--- src/rtl/wb_regfile.sv ---
// Writeback stage: selects the writeback value, commits it to a 32 x 32-bit
// register file with same-cycle read bypass, owns the PC register and counts
// committed register writes.
module wb_regfile #(
  parameter logic [31:0] RESET_PC = 32'h0000_0000
) (
  input  logic        clk,
  input  logic        reset,
  input  logic        in_Jump,
  input  logic        in_MemtoReg,
  input  logic        in_RegWrite,
  input  logic [27:0] in_JumpAddress,
  input  logic [31:0] in_AddFour,
  input  logic [31:0] in_Adder,
  input  logic        in_ANDGate,
  input  logic [31:0] in_ReadData,
  input  logic [31:0] in_ALU,
  input  logic [4:0]  in_WriteRegister,
  input  logic        in_Stall,
  input  logic [4:0]  in_ReadRegister1,
  input  logic [4:0]  in_ReadRegister2,
  output logic [31:0] out_ReadData1,
  output logic [31:0] out_ReadData2,
  output logic [31:0] out_WriteData,
  output logic [31:0] out_PC,
  output logic [31:0] out_WBCount
);

  logic [31:0] regs_q [32];
  logic [31:0] regs_d [32];
  logic [31:0] pc_q, pc_d;
  logic [31:0] wb_count_q, wb_count_d;
  logic        commit;

  // Writeback value select and commit qualification (reset drops the write)
  always_comb begin
    out_WriteData = in_MemtoReg ? in_ReadData : in_ALU;
    commit        = in_RegWrite && (in_WriteRegister != 5'd0) && !reset;
  end

  // Register array and counter next state
  always_comb begin
    regs_d     = regs_q;
    wb_count_d = wb_count_q;
    if (commit) begin
      regs_d[in_WriteRegister] = out_WriteData;
      wb_count_d               = wb_count_q + 32'd1;
    end
  end

  // Next-PC priority mux: stall, jump, branch, sequential
  always_comb begin
    pc_d = in_AddFour;
    if (in_Stall) begin
      pc_d = pc_q;
    end else if (in_Jump) begin
      pc_d = {in_AddFour[31:28], in_JumpAddress};
    end else if (in_ANDGate) begin
      pc_d = in_Adder;
    end
  end

  // State registers with synchronous reset
  always_ff @(posedge clk) begin
    if (reset) begin
      for (int i = 0; i < 32; i++) begin
        regs_q[i] <= 32'd0;
      end
      pc_q       <= RESET_PC;
      wb_count_q <= 32'd0;
    end else begin
      for (int i = 0; i < 32; i++) begin
        regs_q[i] <= regs_d[i];
      end
      pc_q       <= pc_d;
      wb_count_q <= wb_count_d;
    end
  end

  // Read ports: register 0 is zero, in-flight commit bypasses the array
  always_comb begin
    if (in_ReadRegister1 == 5'd0) begin
      out_ReadData1 = 32'd0;
    end else if (commit && (in_ReadRegister1 == in_WriteRegister)) begin
      out_ReadData1 = out_WriteData;
    end else begin
      out_ReadData1 = regs_q[in_ReadRegister1];
    end

    if (in_ReadRegister2 == 5'd0) begin
      out_ReadData2 = 32'd0;
    end else if (commit && (in_ReadRegister2 == in_WriteRegister)) begin
      out_ReadData2 = out_WriteData;
    end else begin
      out_ReadData2 = regs_q[in_ReadRegister2];
    end
  end

  assign out_PC      = pc_q;
  assign out_WBCount = wb_count_q;

endmodule

--- config.mk ---
export PLATFORM = ihp-sg13g2
export DESIGN_NAME = wb_regfile
export DESIGN_NICKNAME = d
export VERILOG_FILES = /design/src/rtl/wb_regfile.sv
export SDC_FILE = /design/constraint.sdc
export NUM_CORES = 2
export LEC_CHECK = 0
export ABC_AREA = 0
export BUFFER_PORTS_ARGS = -buffer_cell sg13g2_buf_2
export CAP_MARGIN = 5
export CORE_MARGIN = 20
export CORE_UTILIZATION = 45
export DETAILED_ROUTE_END_ITERATION = 8
export PLACE_DENSITY = 0.71
export SYNTH_ARGS = -nofsm -noshare
export SYNTH_HDL_FRONTEND = slang
export SYNTH_SLANG_ARGS = --single-unit
--- constraint.sdc ---
create_clock -name clk -period 3.18 [get_ports clk]
set_input_delay 0.159 -clock clk [delete_from_list [all_inputs] [get_ports clk]]
set_output_delay 0.159 -clock clk [all_outputs]
set_load 0.005 [all_outputs]
Yosys cells after proc, flatten, opt, wreduce, memory -nomap -nowiden
Index checks and enable logic that the tools add are counted.
{"block": "classes", "add_sub_neg": 1, "order_cmp": 4, "n_eq_ne": 2, "muxes": 16, "bitwise": 3, "reduce_logical": 9}
{"cell": "1024-bit bitwise mux", "count": 1}
{"cell": "32-bit 2-to-1 mux", "count": 12}
{"cell": "32-bit binary-select mux with 5-bit select", "count": 2}
{"cell": "32-bit demux with 5-bit select", "count": 1}
{"cell": "32-bit by 1-bit adder with 32-bit output, second input constant", "count": 1}
{"cell": "6-bit greater-or-equal comparator, second input constant", "count": 3}
{"cell": "5-bit NOT with 6-bit output", "count": 3}
{"cell": "5-bit equality test", "count": 2}
{"cell": "5-bit logical NOT", "count": 2}
{"cell": "6-bit by 1-bit less-than comparator with 1-bit output, second input constant", "count": 1}
{"cell": "1-bit logical AND", "count": 5}
{"cell": "5-bit nonzero test", "count": 1}
{"cell": "1-bit logical NOT", "count": 1}
{"block": "totals", "ff_bits": 1088, "in_bits": 178}

Depth between registers and ports, before layout
{"block": "logic_depth", "word_depth": 6, "ltp_mapped": 12, "mapped_depth_nobuf": 6}

Least setup slack after synthesis
OpenSTA, ideal clock, no wires.
{"block": "synth_timing", "path_kind": "input to output", "start": "in in_ReadRegister2[0]", "end": "out out_ReadData2[11]", "arrival_ps": 1291, "slack_ps": 1730, "cell_stages": 8, "n_path_buf": 4, "cell_sequence": "buf_4 buf_8 buf_4 buf_2 mux4_1 a22oi_1 nand4_1 mux2_1"}
{"block": "synth_via", "elab_chain_cells": 6}
{"element": "start, declared", "line_no": "21", "source": "input logic [4:0] in_ReadRegister2,"}
{"element": "5-bit NOT with 6-bit output (implied by the code)", "line_no": "95", "source": "out_ReadData2 = regs_q[in_ReadRegister2];"}
{"element": "32-bit binary-select mux with 5-bit select", "line_no": "95"}
{"element": "32-bit 2-to-1 mux (implied by the code) (2 in a row)", "line_no": "95"}
{"element": "32-bit 2-to-1 mux", "line_no": "92", "source": "end else if (commit && (in_ReadRegister2 == in_WriteRegister)) begin"}
{"element": "32-bit 2-to-1 mux (*)", "line_no": "90", "source": "if (in_ReadRegister2 == 5'd0) begin"}
{"element": "end, declared", "line_no": "23", "source": "output logic [31:0] out_ReadData2,"}
Mark *: on every way between the ends. The rest lies on a longest branch, timed or not. The select of a mux whose other input is x is not followed.

Worst setup path after layout
{"block": "layout_timing", "start": "in reset", "end": "out out_ReadData2[27]"}
{"block": "layout_via", "elab_chain_cells": 5}
{"element": "start, declared", "line_no": "8", "source": "input logic reset,"}
{"element": "1-bit logical NOT", "line_no": "38", "source": "commit = in_RegWrite && (in_WriteRegister != 5'd0) && !reset;"}
{"element": "1-bit logical AND", "line_no": "38"}
{"element": "1-bit logical AND", "line_no": "92"}
{"element": "32-bit 2-to-1 mux", "line_no": "92"}
{"element": "32-bit 2-to-1 mux", "line_no": "90"}
No other way between the ends.

==> flow_summary_export.csv <==
group,metric,value,unit
cts,ctsRootBufferMaster,"sg13g2_buf_16",
cts,tritoncts,"done",
worst_setup_path,worst_path_largest_cell_delay,0.54,ns
synth,synth_area_leaders,"sg13g2_dfrbpq_1 45%, sg13g2_nor2_1 14%, sg13g2_mux4_1 14%, sg13g2_nor3_1 8.2%, sg13g2_mux2_1 3.4%",
grt,first_pass_grt_wire_length,520,mm
grt,grt_pass1_vias,56100,
grt,grt_overflow,0,
finish,multi_input_comb_area,54700,µm²
synth,post_synth_instance_area,116000,µm²
worst_setup_path,timing.critical_path.cells,"dlygate4sd3_1 > buf_2 > nand2b_1 > a21oi_2 > nand4_1 > buf_2 > buf_1 > nand2_1 > nor2_1 > nor3_1 > buf_2",
cts,ctsHtreeMaxLevel,5,
synth,synth_top_area_frac,0.446,
timing,hold_viol_final,0,
timing,slew_headroom,0.533,
synth,post_syn_instances,6738,
synth,ys_types,36,
synth,ys_ff_latch,1056,
worst_setup_path,timing.critical_path.from_type,"primary input",
timing,total_count_of_max_transition_violations_in_the_final_report,0,
outcome,run_status,"finished, violations left",
cts,clk-insertion-delay-late,0.43,ns
timing,period_share,0.919,
worst_setup_path,critical-path-slowest-cell,"sg13g2_nor3_1",
worst_setup_path,path_class,"primary input to primary output",
finish,area_growth,15.8,%
power,vdd_drop_max,10.8,mV
worst_setup_path,critPathRequiredTime,3.02,ns
die,tapCellCount,0,
run,timing.max_cap.violations,0,
route,number_of_vias_after_detailed_routing,60800,
grt,gr-usage-all-layers,0.157,
synth,yosysWarningCount,1,
place,dp_hpwl,290,mm
die,start_util,0.454,
power,power.sequential.fraction,0.538,
timing,setup_total_negative_slack,0,ns
cts,cts_inserted_buffers,181,
die,std_cell_rows,133,
power,sw_frac_of_total,0.181,
finish,final_util,0.526,
worst_setup_path,critPathCaptureType,"primary output",
finish,fill_cell_instance_count_of_the_final_layout,13900,
die,die-area,300000,µm²
timing,setup_repair_after_global_routing_missed_its_margin,"false",
cts,clock_tree.buffer_depth,4,
synth,synthesis.area_per_instance,17.2,µm²
timing,min_period,2.92,ns
route,drt_first_iter_violations,6192,
die,floorplan.core_area,255000,µm²
worst_hold_path,min_path_type,"primary input to flip-flop",
timing,final_layout_worst_hold_slack,0.113,ns
grt,grt_start_max_net_pins,17,
cts,clock-sinks,1056,
worst_setup_path,cpMostUsedCell,"sg13g2_buf_2",
power,share_clk_of_total_power,0.383,
route,route.detailed.vias_per_inst,7.09,
power,p_int,0.0277,W
place,port_buffers,337,
timing,max_freq,342,MHz
cts,post-cts-setup-buffer-count,0,
timing,setup_viol,0,
finish,final-seq-area,51700,µm²
route,drt-pass1-iter-count,5,
die,die-width,548,µm
outcome,failed_checks,"fanout limit",
synth,synth_ff_type,"sg13g2_dfrbpq_1",
route,routed_wl,379,mm
worst_setup_path,worst-endpoint-arrival,2.76,ns
die,num_io_pins,338,
place,gp_congestion,0.611,
synth,synth_area_leader_cell,"sg13g2_dfrbpq_1",
finish,share_of_post_route_cells_with_drive_strength_above_1,0.0775,
power,combPwrFrac,0.079,
route,count_of_unresolved_drc_violations_after_routing,0,
power,switching_power,0.00613,W
synth,sequential_element_share_of_the_synthesized_area,0.446,
power,power_per_cell_area,252,nW/µm²
worst_setup_path,worst-path-max-fanout,6,
power,total_power,0.0338,W
cts,cts.clk_slew.worst_paths,0.02,ns
timing,tightest_slew,1.17,ns
route,wl_per_cell,44.1,µm
die,die_h,548,µm
finish,layout.nets,8756,
timing,clock-skew-final,0.00707,ns
timing,drv_fanout,1,
grt,initial_antenna_violation_count,3,
route,postRouteAntennaNets,0,
power,leakagePower,8280,nW
-- stage by stage --
| step | instance area (µm²) | setup WS (ns) | cells |
|---|---|---|---|
| CTS | 134000 | 0.213 | 8580 |
| floorplan | 124000 | 1.73 | 7793 |
| global route | 134000 | 0.0674 | 8580 |
| detailed placement | 125000 | 0.356 | 8357 |
| finish | 134000 | 0.258 | 8581 |
| global placement | 125000 | 0.448 | 8357 |
-- power groups by stage --
| stage | logic [W] | clock network, W | registers (W) |
|---|---|---|---|
| floorplan | 0.00170 | 0 | 0.0183 |
| global placement | 0.00253 | 0 | 0.0183 |
| detailed placement | 0.00255 | 0 | 0.0183 |
| CTS | 0.00259 | 0.0128 | 0.0182 |
| global route | 0.00281 | 0.0133 | 0.0182 |
| finish | 0.00269 | 0.0130 | 0.0182 |
-- cells by family after synthesis --
family	Yosys count	synth area share
flops	1056	0.446
xor+xnor	39	0.00488
mux	628	0.169
compound gates	434	0.0401
other cells	1	0.0000626
buf+inv	851	0.0819
simple gates	3729	0.258
-- placed cells by master (no fill, tap or decap), types with 29 or more instances in the layout --
cell type and count:
sg13g2_nand4_1 33, sg13g2_buf_1 891, sg13g2_and2_1 31, sg13g2_nand3_1 30, sg13g2_a22oi_1 102, sg13g2_buf_16 185, sg13g2_nor3_1 1047, sg13g2_mux4_1 411
sg13g2_nor4_1 29, sg13g2_nand2b_1 100, sg13g2_o21ai_1 127, sg13g2_dfrbpq_1 1056, sg13g2_buf_2 447, sg13g2_nor2b_1 61, sg13g2_nand2_1 139, sg13g2_dlygate4sd3_1 38
sg13g2_nor2_1 2199, sg13g2_inv_1 53, sg13g2_mux2_1 217, sg13g2_a21oi_1 106, sg13g2_tiehi 1056, sg13g2_xor2_1 30, sg13g2_a221oi_1 93
-- cell type report --
| cell class | instances | share of cell area |
|---|---|---|
| Inverter | 53 | 0.00215 |
| Tie cell | 1056 | 0.0571 |
| Antenna cell | 1 | 0.0000405 |
| Multi-Input combinational cell | 4830 | 0.407 |
| Clock buffer | 185 | 0.0625 |
| Timing Repair Buffer | 1400 | 0.0858 |
| Sequential cell | 1056 | 0.385 |
-- sequential cells by signal, summed over array words and instances (netlist names) --
name,flops
regs_q,992
out_PC,32
out_WBCount,32
-- repair_timing --
item	CTS	global route
endpoints found under the hold margin	42	0
gates resized for setup	0	0
hold buffers	38	0
-- Yosys cell counts, types with 61 or more instances --
library cell     instances
sg13g2_buf_1           267
sg13g2_dfrbpq_1       1056
sg13g2_buf_4           237
sg13g2_nor3_1         1047
sg13g2_buf_2           214
sg13g2_a21oi_1         106
sg13g2_nor2_1         2199
sg13g2_mux4_1          411
sg13g2_nor2b_1          61
sg13g2_nand2_1         139
sg13g2_o21ai_1         127
sg13g2_a221oi_1         93
sg13g2_buf_8            80
sg13g2_mux2_1          217
sg13g2_nand2b_1        100
sg13g2_a22oi_1         102
-- path summary, 6_finish.rpt --
path / start / to / slack [ns] / cells after the start
max: reset / out_ReadData2[27] / 0.26 / 11
min: in_AddFour[10] / out_PC[10]$_SDFFE_PP0N_ / 0.11 / 6
max reg2reg: out_WBCount[9]$_SDFFE_PP0P_ / out_WBCount[16]$_SDFFE_PP0P_ / 1.48 / 8
min reg2reg: out_PC[10]$_SDFFE_PP0N_ / out_PC[10]$_SDFFE_PP0N_ / 0.32 / 2
-- metal layers --
metal | GRT usage | wire [µm] | vias to the layer above
Metal5 | 0.00169 | 3200 | -
Metal1 | - | - | 27100
Metal2 | 0.345 | 159000 | 29100
Metal3 | 0.265 | 177000 | 4335
Metal4 | 0.0228 | 39600 | 283
-- worst max-delay path, delay by kind of cell --
kind,cells,cell delay [ns]
AO/OA/AOI/OAI,1,0.31
buffers and inverters,5,1.03
AND/OR/NAND/NOR,5,1.24
Note: power is estimated with default switching activity, not from simulation.
